### config.mk
export PLATFORM = asap7
export DESIGN_NAME = phase3_sequence_fsm_flat
export DESIGN_NICKNAME = d
export VERILOG_FILES = /design/src/rtl/vault_pkg.sv /design/src/rtl/phase3_sequence_fsm_if.sv /design/src/rtl/btn_press_detect.sv /design/src/rtl/phase3_sequence_fsm.sv /design/src/flat_wrapper.sv
export SDC_FILE = /design/constraint.sdc
export NUM_CORES = 1
export LEC_CHECK = 0
export ABC_AREA = 1
export ABC_CLOCK_PERIOD_IN_PS = 640
export CORE_AREA = 1 1 7.7 7.3
export CORNER = TC
export CTS_CLUSTER_DIAMETER = 20
export DETAILED_ROUTE_END_ITERATION = 10
export DIE_AREA = 0 0 8.7 8.3
export DONT_BUFFER_PORTS = 1
export PLACE_DENSITY = 0.76
export SLEW_MARGIN = 25
export SYNTH_ARGS = -nofsm -noshare
export SYNTH_HDL_FRONTEND = slang
export SYNTH_SLANG_ARGS = --single-unit
### constraint.sdc
# times in ps, capacitances in fF
create_clock -name clk -period 640 [get_ports clk]
set_clock_uncertainty 5 [all_clocks]
set_input_delay 128 -clock clk [delete_from_list [all_inputs] [get_ports clk]]
set_output_delay 128 -clock clk [all_outputs]
set_load 2 [all_outputs]
### src/rtl/vault_pkg.sv
// Shared types and constants for the vault phase-3 button sequence stage.
package vault_pkg;

  typedef enum logic [2:0] {
    IDLE,
    ENTRY,
    LOCKOUT,
    DONE,
    FAIL
  } state_t;

  localparam int NUM_BTN = 4;
  localparam int DIG_W   = 2;

  function automatic int max2(input int a, input int b);
    return (a > b) ? a : b;
  endfunction

endpackage

### src/rtl/phase3_sequence_fsm_if.sv
// Phase-3 stage bus: phase-2 status and buttons in, sequence status out.
interface phase3_sequence_fsm_if;
  import vault_pkg::*;

  logic               phase2_done;
  logic               phase2_fail;
  logic [NUM_BTN-1:0] btn_in;
  logic               phase3_done;
  logic               phase3_fail;
  logic               alarm;
  logic [1:0]         attempts_left;
  logic [2:0]         progress;

  modport master (
    output phase2_done, phase2_fail, btn_in,
    input  phase3_done, phase3_fail, alarm,
    input  attempts_left, progress
  );

  modport slave (
    input  phase2_done, phase2_fail, btn_in,
    output phase3_done, phase3_fail, alarm,
    output attempts_left, progress
  );

endinterface

### src/rtl/btn_press_detect.sv
// Rising-edge detector for the button bank; classifies each cycle's presses.
module btn_press_detect
  import vault_pkg::*;
(
  input  logic               clk,
  input  logic               reset,
  input  logic [NUM_BTN-1:0] i_btn,
  output logic               o_press_valid,
  output logic [DIG_W-1:0]   o_press_idx,
  output logic               o_press_multi
);

  logic [NUM_BTN-1:0] r_prev;
  logic [NUM_BTN-1:0] w_press;

  always_ff @(posedge clk or posedge reset) begin
    if (reset) r_prev <= '0;
    else       r_prev <= i_btn;
  end

  assign w_press       = i_btn & ~r_prev;
  assign o_press_valid = $onehot(w_press);
  assign o_press_multi = (|w_press) & ~o_press_valid;

  always_comb begin
    o_press_idx = '0;
    for (int i = 0; i < NUM_BTN; i++)
      if (w_press[i]) o_press_idx = DIG_W'(i);
  end

endmodule

### src/rtl/phase3_sequence_fsm.sv
// Timed button-code entry with retries, lockout and sticky fail/alarm.
module phase3_sequence_fsm
  import vault_pkg::*;
#(
  parameter int                     SEQ_LEN        = 4,
  parameter logic [2*SEQ_LEN-1:0]   CODE           = 8'b10_00_11_01,
  parameter int                     TIMEOUT_CYCLES = 1000,
  parameter int                     LOCKOUT_CYCLES = 50,
  parameter int                     MAX_ATTEMPTS   = 3
) (
  input  logic                  clk,
  input  logic                  reset,
  phase3_sequence_fsm_if.slave  bus
);

  localparam int TMAX = max2(TIMEOUT_CYCLES, LOCKOUT_CYCLES);
  localparam int TW   = (TMAX > 1) ? $clog2(TMAX) : 1;
  localparam logic [15:0] CODE_X = 16'(CODE);

  state_t          r_state, w_state;
  logic [TW-1:0]   r_timer, w_timer;
  logic [2:0]      r_progress, w_progress;
  logic [1:0]      r_attempts, w_attempts;

  logic            w_valid, w_multi, w_mistake;
  logic [DIG_W-1:0] w_idx, w_digit;

  btn_press_detect u_det (
    .clk           (clk),
    .reset         (reset),
    .i_btn         (bus.btn_in),
    .o_press_valid (w_valid),
    .o_press_idx   (w_idx),
    .o_press_multi (w_multi)
  );

  assign w_digit = CODE_X[{r_progress, 1'b0} +: DIG_W];

  always_ff @(posedge clk or posedge reset) begin
    if (reset) begin
      r_state    <= IDLE;
      r_timer    <= '0;
      r_progress <= '0;
      r_attempts <= 2'(MAX_ATTEMPTS);
    end else begin
      r_state    <= w_state;
      r_timer    <= w_timer;
      r_progress <= w_progress;
      r_attempts <= w_attempts;
    end
  end

  always_comb begin
    w_state    = r_state;
    w_timer    = r_timer;
    w_progress = r_progress;
    w_attempts = r_attempts;
    w_mistake  = 1'b0;
    case (r_state)
      IDLE: begin
        if (bus.phase2_fail) begin
          w_state = FAIL;
          w_timer = '0;
        end else if (bus.phase2_done) begin
          w_state    = ENTRY;
          w_progress = '0;
          w_timer    = '0;
        end
      end
      ENTRY: begin
        if (w_valid || w_multi) begin
          if (w_valid && w_idx == w_digit) begin
            w_timer = '0;
            if (r_progress == 3'(SEQ_LEN - 1)) w_state = DONE;
            else w_progress = r_progress + 3'd1;
          end else begin
            w_mistake = 1'b1;
          end
        end else if (r_timer == TW'(TIMEOUT_CYCLES - 1)) begin
          w_mistake = 1'b1;
        end else begin
          w_timer = r_timer + 1'b1;
        end
        // A mistake on the last attempt is final; otherwise back off
        if (w_mistake) begin
          w_timer = '0;
          if (r_attempts == 2'd1) begin
            w_attempts = 2'd0;
            w_state    = FAIL;
          end else begin
            w_attempts = r_attempts - 2'd1;
            w_progress = '0;
            w_state    = LOCKOUT;
          end
        end
      end
      LOCKOUT: begin
        if (r_timer == TW'(LOCKOUT_CYCLES - 1)) begin
          w_state = ENTRY;
          w_timer = '0;
        end else begin
          w_timer = r_timer + 1'b1;
        end
      end
      default: ;
    endcase
  end

  assign bus.phase3_done   = (r_state == DONE);
  assign bus.phase3_fail   = (r_state == FAIL);
  assign bus.alarm         = (r_state == FAIL);
  assign bus.attempts_left = r_attempts;
  assign bus.progress      = r_progress;

endmodule

### src/flat_wrapper.sv
// flat-port wrapper written by rule: the top's interface ports become plain ports
module phase3_sequence_fsm_flat import vault_pkg::*;
#(
  parameter int                     SEQ_LEN        = 4,
  parameter logic [2*SEQ_LEN-1:0]   CODE           = 8'b10_00_11_01,
  parameter int                     TIMEOUT_CYCLES = 1000,
  parameter int                     LOCKOUT_CYCLES = 50,
  parameter int                     MAX_ATTEMPTS   = 3
)
  (clk, reset, bus_phase2_done, bus_phase2_fail, bus_btn_in, bus_phase3_done, bus_phase3_fail, bus_alarm, bus_attempts_left, bus_progress);
  phase3_sequence_fsm_if bus_i ();
  input  logic clk;
  input  logic reset;
  input wire logic [$bits(bus_i.phase2_done)-1:0] bus_phase2_done;
  input wire logic [$bits(bus_i.phase2_fail)-1:0] bus_phase2_fail;
  input wire logic [$bits(bus_i.btn_in)-1:0] bus_btn_in;
  output wire logic [$bits(bus_i.phase3_done)-1:0] bus_phase3_done;
  output wire logic [$bits(bus_i.phase3_fail)-1:0] bus_phase3_fail;
  output wire logic [$bits(bus_i.alarm)-1:0] bus_alarm;
  output wire logic [$bits(bus_i.attempts_left)-1:0] bus_attempts_left;
  output wire logic [$bits(bus_i.progress)-1:0] bus_progress;
  assign bus_i.phase2_done = bus_phase2_done;
  assign bus_i.phase2_fail = bus_phase2_fail;
  assign bus_i.btn_in = bus_btn_in;
  assign bus_phase3_done = bus_i.phase3_done;
  assign bus_phase3_fail = bus_i.phase3_fail;
  assign bus_alarm = bus_i.alarm;
  assign bus_attempts_left = bus_i.attempts_left;
  assign bus_progress = bus_i.progress;
  phase3_sequence_fsm #(.SEQ_LEN(SEQ_LEN), .CODE(CODE), .TIMEOUT_CYCLES(TIMEOUT_CYCLES), .LOCKOUT_CYCLES(LOCKOUT_CYCLES), .MAX_ATTEMPTS(MAX_ATTEMPTS)) u_core (.clk(clk), .reset(reset), .bus(bus_i));
endmodule
==> results.md, run 1 <==
* Rows at 23
* Final ANT Viol Nets at 0
* Setup_tns at 0 ps
* Pin count of the biggest net entering global routing at 23
* Post-cts hold buffer count at 0
* # IOs at 16
* Post-synth top area share at 0.3588
* Worst rel slew slack at 0.3986
* Max_cap viols at 0
* First-pass GRT wire length at 638 um
* Final #Nets at 208
* DR vias at 1486
* Leakage at 0.01857 uW
* Fmax at 3.085 GHz
* Vias in the first global route at 1446
* Wirelength, routed at 374 um
* Post-CTS Setup Bufs at 0
* Die W at 8.700 um
* Die extent in y at 8.300 um
* Initial Util at 0.5635
* Router iterations before antenna repair at 3
* Clk root buf: BUFx2
* Crit Path Max Fanout at 6
* Post-cts gate resize count at 0
* Seq/Total Area, Yosys at 0.3588
* Setup violations, final at 0
* Antenna cells at 0
* Mapped Area at 23.24 um^2
* Sink Count at 22
* Tightest Hold Check Type: primary input to register
* Crit Path Class: register to output port
* Placed insts at 241
* Die footprint at 72.21 um^2
* Final hold vios at 0
* Max-slew violation count at 0
* Mean routed wirelength per cell at 1.533 um
* Worst-skew pair later-pin latency at 47 ps
* Power Density at 1961 nW/um^2
* Leading area contributor after synthesis: DFFASRHQNx1
* GR Overflow Total at 0
* Top cells by area, synth: DFFASRHQNx1 36%, OAI21x1 8.0%, NAND2x2 6.9%
* Worst-Margin Slew at 192.5 ps
* CORE AREA at 41.25 um^2
* WL M4 at 29 um
* Crit path arrival time at 191 ps
* VDD IR max at 0.7903 mV
* Syn_area_per_cell at 0.1313 um^2
* Iter 0 DRT Violations at 35
* Final period utilization at 0.5066
* CTS tree: built
* Mapped Cells at 177
* CP Launch Type: register
* CTS Buf Count at 3
* Final worst path period need at 324.2 ps
* P&R area growth vs syn at 9.345%
* DP HPWL at 309.1 um
* DR WL M3 at 200 um
* Commonest non-fill, non-tap cells in the layout: 22 x INVx1, 22 x DFFASRHQNx1, 22 x TIEHIx1
* Storage cell area at 8.340 um^2
* RSZ-0062 raised after global routing: false
* DRC violations left at 0
* CP required at 507 ps
* Port Buf Inserts at 0
* Synth unique cells at 27
* Non-Filler Instances at 244
* Ys Warns at 1
* Kind of end point of the critical path: output port
* Worst-path clk slew at 37 ps
* Status: completed
* Total GRT Usage at 0.06797
* WL M2 at 131 um
* CTS H-tree lvls at 1
* Vias per inst at 6.090
* Multi-input gate area at 13.02 um^2
* Synthesized flop and latch total at 22
* Clock buffer depth at 2
* Routability cong. at 0.5022
* Share of layout cells above drive strength 1 at 0.1869
* Filler cells at 213
==> worst paths after layout <==
kind / from / to / slack [ps] / cells after the start
setup / recovery: u_core.r_state[2]$_DFFE_PP0P_ / bus_phase3_fail / 316 / 2
hold / removal: bus_btn_in[0] / u_core.u_det.r_prev[0]$_DFF_PP0_ / 52 / 0
setup reg to reg: u_core.r_state[0]$_DFFE_PP0P_ / u_core.r_state[0]$_DFFE_PP0P_ / 325 / 8
hold reg to reg: u_core.r_state[2]$_DFFE_PP0P_ / u_core.r_state[2]$_DFFE_PP0P_ / 64 / 1
max in group asynchronous: reset / u_core.bus.attempts_left[1]$_DFFE_PP1P_ / 449 / 1
min in group asynchronous: reset / u_core.u_det.r_prev[0]$_DFF_PP0_ / 99 / 1
==> area by class of cell <==
type,count,area share
Multi-Input combinational cell,120,0.5123
Sequential cell,22,0.3282
Inverter,31,0.06024
Tap cell,46,0.05278
Tie cell,22,0.03787
Clock buffer,3,0.008606
==> kinds of logic after synthesis <==
| kind of cell | count (synthesis) | synth area share |
|---|---|---|
| buffers and inverters | 34 | 0.07905 |
| AOI/OAI and AO/OA | 39 | 0.1913 |
| and+or+nand+nor | 74 | 0.3187 |
| other | 1 | 0.001882 |
| xor gates and xnor gates | 7 | 0.05019 |
| DFF | 22 | 0.3588 |
==> power by group <==
part	internal, uW	switching (uW)
registers	24.9	0.316
clock network	4.92	11.6
logic	2.23	5.81
total	32.1	17.7
==> registers in the layout, summed over array words and instances (netlist names) <==
name and flops:
u_core.bus.attempts_left 2, u_core.bus.progress 3, u_core.r_state 3, u_core.r_timer 10, u_core.u_det.r_prev 4
==> stage by stage <==
stage | setup slack [ps] | hold slack [ps] | util | power (uW) | instance area, um^2
finish | 315.8 | 51.53 | 0.6161 | 49.83 | 25.41
global route | 306.2 | 48.04 | 0.6161 | 51.75 | 25.41
CTS | 313.8 | 51.22 | 0.6161 | 50.23 | 25.41
detailed placement | 303.8 | 65.61 | 0.6108 | 34.24 | 25.19
global placement | 307.1 | 63.51 | 0.6108 | 34.09 | 25.19
floorplan | 319.7 | 59.91 | - | 33.59 | 24.16
==> per-layer routing <==
layer  vias to the layer above  share of wire  GRT usage
M1                         587              -          -
M2                         820           0.35     0.1430
M3                          66           0.53     0.1489
M4                          13          0.078    0.01639
M5                           0          0.035    0.02074
M6                           0              0          0
M7                           -              0          0
==> cells in the mapped netlist <==
| cell type | instances |
|---|---|
| BUFx3 | 1 |
| AND3x1 | 15 |
| OAI22x1 | 1 |
| AO32x1 | 4 |
| NAND2x1 | 17 |
| AND2x2 | 5 |
| NOR2x1 | 14 |
| OR4x1 | 1 |
| INVx4 | 1 |
| TIEHIx1 | 1 |
| OA21x2 | 1 |
| BUFx2 | 1 |
| AND4x1 | 3 |
| INVx3 | 1 |
| XOR2x1 | 3 |
| INVx2 | 7 |
| AOI21x1 | 13 |
| XOR2x2 | 4 |
| NAND2x2 | 11 |
| INVx1 | 22 |
| BUFx6f | 1 |
| OR3x1 | 4 |
| AO21x1 | 4 |
| NOR2x2 | 3 |
| DFFASRHQNx1 | 22 |
| OAI21x1 | 16 |
| AND2x4 | 1 |
==> critical path: stages, from the launching register on <==
cell and delay, ps:
DFFASRHQNx1 85, INVx1 18, AND3x1 41
Power figures use the tool's default switching activity.
==> inputs of run 2 (changes only) <==
--- a/config.mk
+++ b/config.mk
@@ -6,7 +6,7 @@
 export NUM_CORES = 1
 export LEC_CHECK = 0
 export ABC_AREA = 1
-export ABC_CLOCK_PERIOD_IN_PS = 640
+export ABC_CLOCK_PERIOD_IN_PS = 305
 export CORE_AREA = 1 1 7.7 7.3
 export CORNER = TC
 export CTS_CLUSTER_DIAMETER = 20
==> constraint.sdc (replaced) <==
# times in ps, capacitances in fF
create_clock -name clk -period 305 [get_ports clk]
set_clock_uncertainty 5 [all_clocks]
set_input_delay 61 -clock clk [delete_from_list [all_inputs] [get_ports clk]]
set_output_delay 61 -clock clk [all_outputs]
set_load 2 [all_outputs]
==> results.md, run 2 (synthesized netlist as in run 1, its figures left out) <==
* Multi-input gate area at 13.02 um^2
* CTS Buf Count at 3
* Iter 0 DRT Violations at 22
* Vias in the first global route at 1488
* Clock buffer depth at 2
* Storage cell area at 8.340 um^2
* Crit Path Class: register to register
* Routability cong. at 0.4984
* Die footprint at 72.21 um^2
* Max_cap viols at 0
* Internal Power at 70.05 uW
* Clk root buf: BUFx2
* Crit Path Max Fanout at 5
* CP required at 337 ps
* Reg2Reg Setup Slack at 20 ps
* Tightest Hold Check Type: primary input to register
* Worst-path clk slew at 40 ps
* Switching pwr at 40.51 uW
* Setup_tns at 0 ps
* Post-cts gate resize count at 0
* CORE AREA at 41.25 um^2
* Reg2reg path depth at 9
* Worst rel slew slack at 0.5399
* Hold_ws at 16.17 ps
* Kind of end point of the critical path: register
* First-pass GRT wire length at 632 um
* DP HPWL at 309.9 um
* Final hold vios at 0
* Share of power burned in registers at 0.478
* Total GRT Usage at 0.06781
* DR vias at 1552
* Worst R2R End: u_core.r_state[0]$_DFFE_PP0P_
* Filler cells at 211
* RSZ-0062 raised after global routing: false
* Share of layout cells above drive strength 1 at 0.2406
* Crit path arrival time at 318 ps
* Initial Util at 0.5635
* Mean routed wirelength per cell at 1.419 um
* GR Overflow Total at 0
* Max FFs per register at 10
* Wirelength, routed at 366 um
* Largest regs: u_core.r_timer x10, u_core.u_det.r_prev x4
* Sink Count at 22
* Clock Power Share at 0.350
* Die extent in y at 8.300 um
* Post-Layout Inst Area at 26.51 um^2
* Top reg by flops: u_core.r_timer
* Final worst path period need at 285.4 ps
* Die W at 8.700 um
* Switch share at 0.3664
* Worst setup path endpoint: u_core.r_state[0]$_DFFE_PP0P_
* Rows at 23
* Vias per inst at 6.016
* Router iterations before antenna repair at 2
* Port Buf Inserts at 0
* CTS H-tree lvls at 1
* DP Area at 25.63 um^2
* DRC violations left at 0
* Worst-Margin Slew at 147.2 ps
* CP Launch Type: register
* Setup violations, final at 0
* # IOs at 16
* Power Density at 4172 nW/um^2
* R2R Path Start: u_core.bus.progress[2]$_DFFE_PP0P_
* Max-slew violation count at 0
* Worst-skew pair later-pin latency at 49 ps
* Fmax at 3.504 GHz
* Final period utilization at 0.9356
* Status: completed
* Final #Nets at 221
* CTS tree: built
* Antenna cells at 0
* VDD IR max at 1.949 mV
* Crit path from: u_core.bus.progress[2]$_DFFE_PP0P_
* Pin count of the biggest net entering global routing at 17
* Final ANT Viol Nets at 0
* Commonest non-fill, non-tap cells in the layout: 22 x INVx1, 22 x DFFASRHQNx1, 22 x TIEHIx1
* Comb pwr share at 0.172
* Leakage at 0.02011 uW
* P&R area growth vs syn at 14.05%
==> run 2: cell types whose count changed in the layout (fill, tap and decap cells not counted) <==
cell,change
INVx3,+1
BUFx3,+5
BUFx2,+8
==> run 2: area by class of cell <==
cell class                      instances  share of cell area
Clock buffer                            3            0.008251
Clock inverter                          1            0.002750
Inverter                               31             0.05776
Multi-Input combinational cell        120              0.4912
Sequential cell                        22              0.3146
Tap cell                               46             0.05061
Tie cell                               22             0.03630
Timing Repair Buffer                   13             0.03850
==> run 2: critical path, cell delays in order (launching register included) <==
cell and delay [ps]:
DFFASRHQNx1 88, INVx4 23, NOR2x2 17, NOR2x1 20, NAND2x2 15, AOI21x1 30
OAI21x1 17, OAI21x1 25, NAND2x1 20, NAND2x2 12
==> run 2: per-layer routing <==
layer | part of all wire | track usage | routed length, um | up-vias
M3 | 0.51 | 0.1435 | 186 | 73
M6 | 0 | 0 | 0 | 0
M1 | - | - | - | 613
M5 | 0.044 | 0.02746 | 16 | 0
M7 | 0 | 0 | 0 | -
M4 | 0.074 | 0.01583 | 27 | 13
M2 | 0.37 | 0.1434 | 135 | 853
==> run 2: per-stage QoR <==
stage | utilization | worst slack, ps | power (uW) | instances
6_report | 0.6426 | 19.63 | 110.6 | 258
3_5_place_dp | 0.6214 | 20.29 | 72.06 | 246
2_1_floorplan | - | 34.27 | 70.47 | 198
3_3_place_gp | 0.6214 | 27.54 | 71.74 | 246
4_1_cts | 0.6409 | 20.82 | 111.0 | 257
5_1_grt | 0.6426 | 7.928 | 114.3 | 258
==> run 2: worst min path at each step <==
stage,slack (ps),end,cells past startpoint,start
2_1_floorplan,46,u_core.u_det.r_prev[0]$_DFF_PP0_,0,bus_btn_in[0]
3_3_place_gp,46,u_core.u_det.r_prev[0]$_DFF_PP0_,0,bus_btn_in[0]
3_5_place_dp,46,u_core.u_det.r_prev[0]$_DFF_PP0_,0,bus_btn_in[0]
4_1_cts,0.1,u_core.u_det.r_prev[1]$_DFF_PP0_,1,bus_btn_in[1]
5_1_grt,13,u_core.u_det.r_prev[3]$_DFF_PP0_,2,bus_btn_in[3]
6_report,16,u_core.u_det.r_prev[3]$_DFF_PP0_,2,bus_btn_in[3]
==> run 2: what timing repair did <==
action / CTS / global route
hold buffers: 7 / 1
setup buffers: 0 / 0
hold endpoints to repair: 4 / 1
==> run 2: power groups by stage <==
stage          registers [uW]  logic (uW)  clock network (uW)
6_report                 52.8        19.0                38.7
5_1_grt                  52.9        20.1                41.4
4_1_cts                  52.9        18.7                39.4
3_5_place_dp             54.9        17.2                   0
3_3_place_gp             54.8        16.9                   0
2_1_floorplan            54.8        15.7                   0
==> inputs of run 3 (changes only) <==
--- a/config.mk
+++ b/config.mk
@@ -6,9 +6,10 @@
 export NUM_CORES = 1
 export LEC_CHECK = 0
 export ABC_AREA = 1
-export ABC_CLOCK_PERIOD_IN_PS = 305
+export ABC_CLOCK_PERIOD_IN_PS = 310
 export CORE_AREA = 1 1 7.7 7.3
 export CORNER = TC
+export CTS_BUF_LIST = BUFx4_ASAP7_75t_R BUFx8_ASAP7_75t_R
 export CTS_CLUSTER_DIAMETER = 20
 export DETAILED_ROUTE_END_ITERATION = 10
 export DIE_AREA = 0 0 8.7 8.3
==> constraint.sdc (replaced) <==
# times in ps, capacitances in fF
create_clock -name clk -period 310 [get_ports clk]
set_clock_uncertainty 5 [all_clocks]
set_input_delay 62 -clock clk [delete_from_list [all_inputs] [get_ports clk]]
set_output_delay 62 -clock clk [all_outputs]
set_load 2 [all_outputs]
==> results.md, run 3 (synthesized netlist as in run 1, its figures left out) <==
* Status: completed
* CTS H-tree lvls at 1
* Top reg by flops: u_core.r_timer
* Crit Path Class: register to register
* Share of layout cells above drive strength 1 at 0.2222
* P&R area growth vs syn at 12.86%
* HP Start: bus_btn_in[3]
* Total GRT Usage at 0.06737
* First-pass GRT wire length at 620 um
* Worst-path clk slew at 23 ps
* Rows at 23
* Antenna cells at 0
* Final period utilization at 0.9189
* Post-Layout Inst Area at 26.23 um^2
* Pin count of the biggest net entering global routing at 17
* DP Area at 25.63 um^2
* Final hold vios at 0
* Fmax at 3.510 GHz
* # IOs at 16
* Post-CTS Setup Bufs at 0
* Pre-CTS setup slack at 26.17 ps
* Setup violations, final at 0
* Reg2reg path depth at 9
* Router iterations before antenna repair at 4
* Crit path arrival time at 318 ps
* Largest regs: u_core.r_timer x10, u_core.u_det.r_prev x4
* Commonest non-fill, non-tap cells in the layout: 22 x INVx1, 22 x DFFASRHQNx1, 22 x TIEHIx1
* Worst-Margin Slew at 152.0 ps
* CORE AREA at 41.25 um^2
* Routability cong. at 0.5099
* Clk root buf: BUFx4
* Worst R2R End: u_core.r_state[0]$_DFFE_PP0P_
* Vias in the first global route at 1448
* Initial Util at 0.5635
* Die footprint at 72.21 um^2
* Power Density at 4255 nW/um^2
* VDD IR max at 1.897 mV
* Final #Nets at 217
* Share of power burned in registers at 0.469
* Tightest Hold Check Type: primary input to register
* Setup_tns at 0 ps
* Reg2Reg Setup Slack at 25 ps
* CP Launch Type: register
* DP HPWL at 311.1 um
* Final ANT Viol Nets at 0
* Final worst path period need at 284.9 ps
* Kind of end point of the critical path: register
* GR Overflow Total at 0
* Setup ws final at 25.13 ps
* DRC violations left at 0
* Switching pwr at 36.68 uW
* Crit Path Max Fanout at 5
* Max-slew violation count at 0
* CTS Buf Count at 3
* Sink Count at 22
* Mean routed wirelength per cell at 1.455 um
* CTS tree: built
* Comb pwr share at 0.159
* CP required at 343 ps
* DR vias at 1548
* RSZ-0062 raised after global routing: false
* Worst-skew pair later-pin latency at 52 ps
* Worst rel slew slack at 0.5250
* Leakage at 0.01993 uW
* Hold path cells at 1
* Crit path from: u_core.bus.progress[2]$_DFFE_PP0P_
* Die W at 8.700 um
* R2R Path Start: u_core.bus.progress[2]$_DFFE_PP0P_
* Max FFs per register at 10
* Clock Power Share at 0.373
* Wirelength, routed at 368 um
* Clock buffer depth at 2
* Switch share at 0.3287
* Vias per inst at 6.119
* Port Buf Inserts at 0
* Hold Path Sink: u_core.u_det.r_prev[3]$_DFF_PP0_
* Max_cap viols at 0
* Iter 0 DRT Violations at 14
* Die extent in y at 8.300 um
* Internal Power at 74.90 uW
run 3: cell types whose count changed in the layout (fill, tap and decap cells not counted):
cell	change
BUFx2	-7
BUFx4	+3
INVx3	-1
run 3: cell type report:
type | instances | area (um^2)
fillers | 207 | 15.02
multi-input cells | 120 | 13.02
flip-flops and latches | 22 | 8.340
inverters | 31 | 1.531
well taps | 46 | 1.341
tie cells | 22 | 0.9623
repair buffers | 9 | 0.7290
clock buffers | 3 | 0.3062
run 3: how the worst max path moves through the flow:
stage	endpoint	depth (start not counted)	slack [ps]
CTS	u_core.r_state[0]$_DFFE_PP0P_	10	25
floorplan	u_core.r_state[0]$_DFFE_PP0P_	10	39
global route	u_core.r_state[0]$_DFFE_PP0P_	10	14
detailed placement	u_core.r_state[0]$_DFFE_PP0P_	10	26
finish	u_core.r_state[0]$_DFFE_PP0P_	9	25
global placement	u_core.r_state[2]$_DFFE_PP0P_	9	32
run 3: layer usage:
layer | global-route usage | vias up | wire length, um
M1 | - | 604 | -
M2 | 0.1385 | 845 | 138
M3 | 0.1515 | 83 | 191
M4 | 0.01696 | 16 | 27
M5 | 0.01830 | 0 | 11
M6 | 0 | 0 | 0
M7 | 0 | - | 0
run 3: repair_timing:
item | 4_1_cts | 5_1_grt
gates resized for setup | 0 | 0
endpoints found under the hold margin | 4 | 0
endpoints found under the setup margin | 0 | 0
hold buffers | 4 | 0
run 3: worst max-delay path, cell delays in order (launching register included):
cell and delay (ps):
DFFASRHQNx1 82, INVx4 23, NOR2x2 17, NOR2x1 20, NAND2x2 15, AOI21x1 31
OAI21x1 17, OAI21x1 25, NAND2x1 19, NAND2x2 13
run 3: stage by stage:
step / hold WS, ps / cells / util / total power (uW)
final: 2.778 / 253 / 0.6359 / 111.6
after global routing: 1.186 / 253 / 0.6359 / 115.9
after CTS: 2.499 / 253 / 0.6359 / 112.8
after detailed placement: 46.72 / 246 / 0.6214 / 70.80
after global placement: 46.72 / 246 / 0.6214 / 70.62
after floorplan: 46.62 / 198 / - / 69.33
run 3: power groups by stage:
stage / Sequential, uW / Clock [uW] / Combinational (uW)
finish: 52.3 / 41.6 / 17.7
global route: 52.3 / 44.9 / 18.7
global placement: 53.9 / 0 / 16.7
CTS: 52.3 / 42.8 / 17.7
detailed placement: 54.0 / 0 / 16.8
floorplan: 53.9 / 0 / 15.4
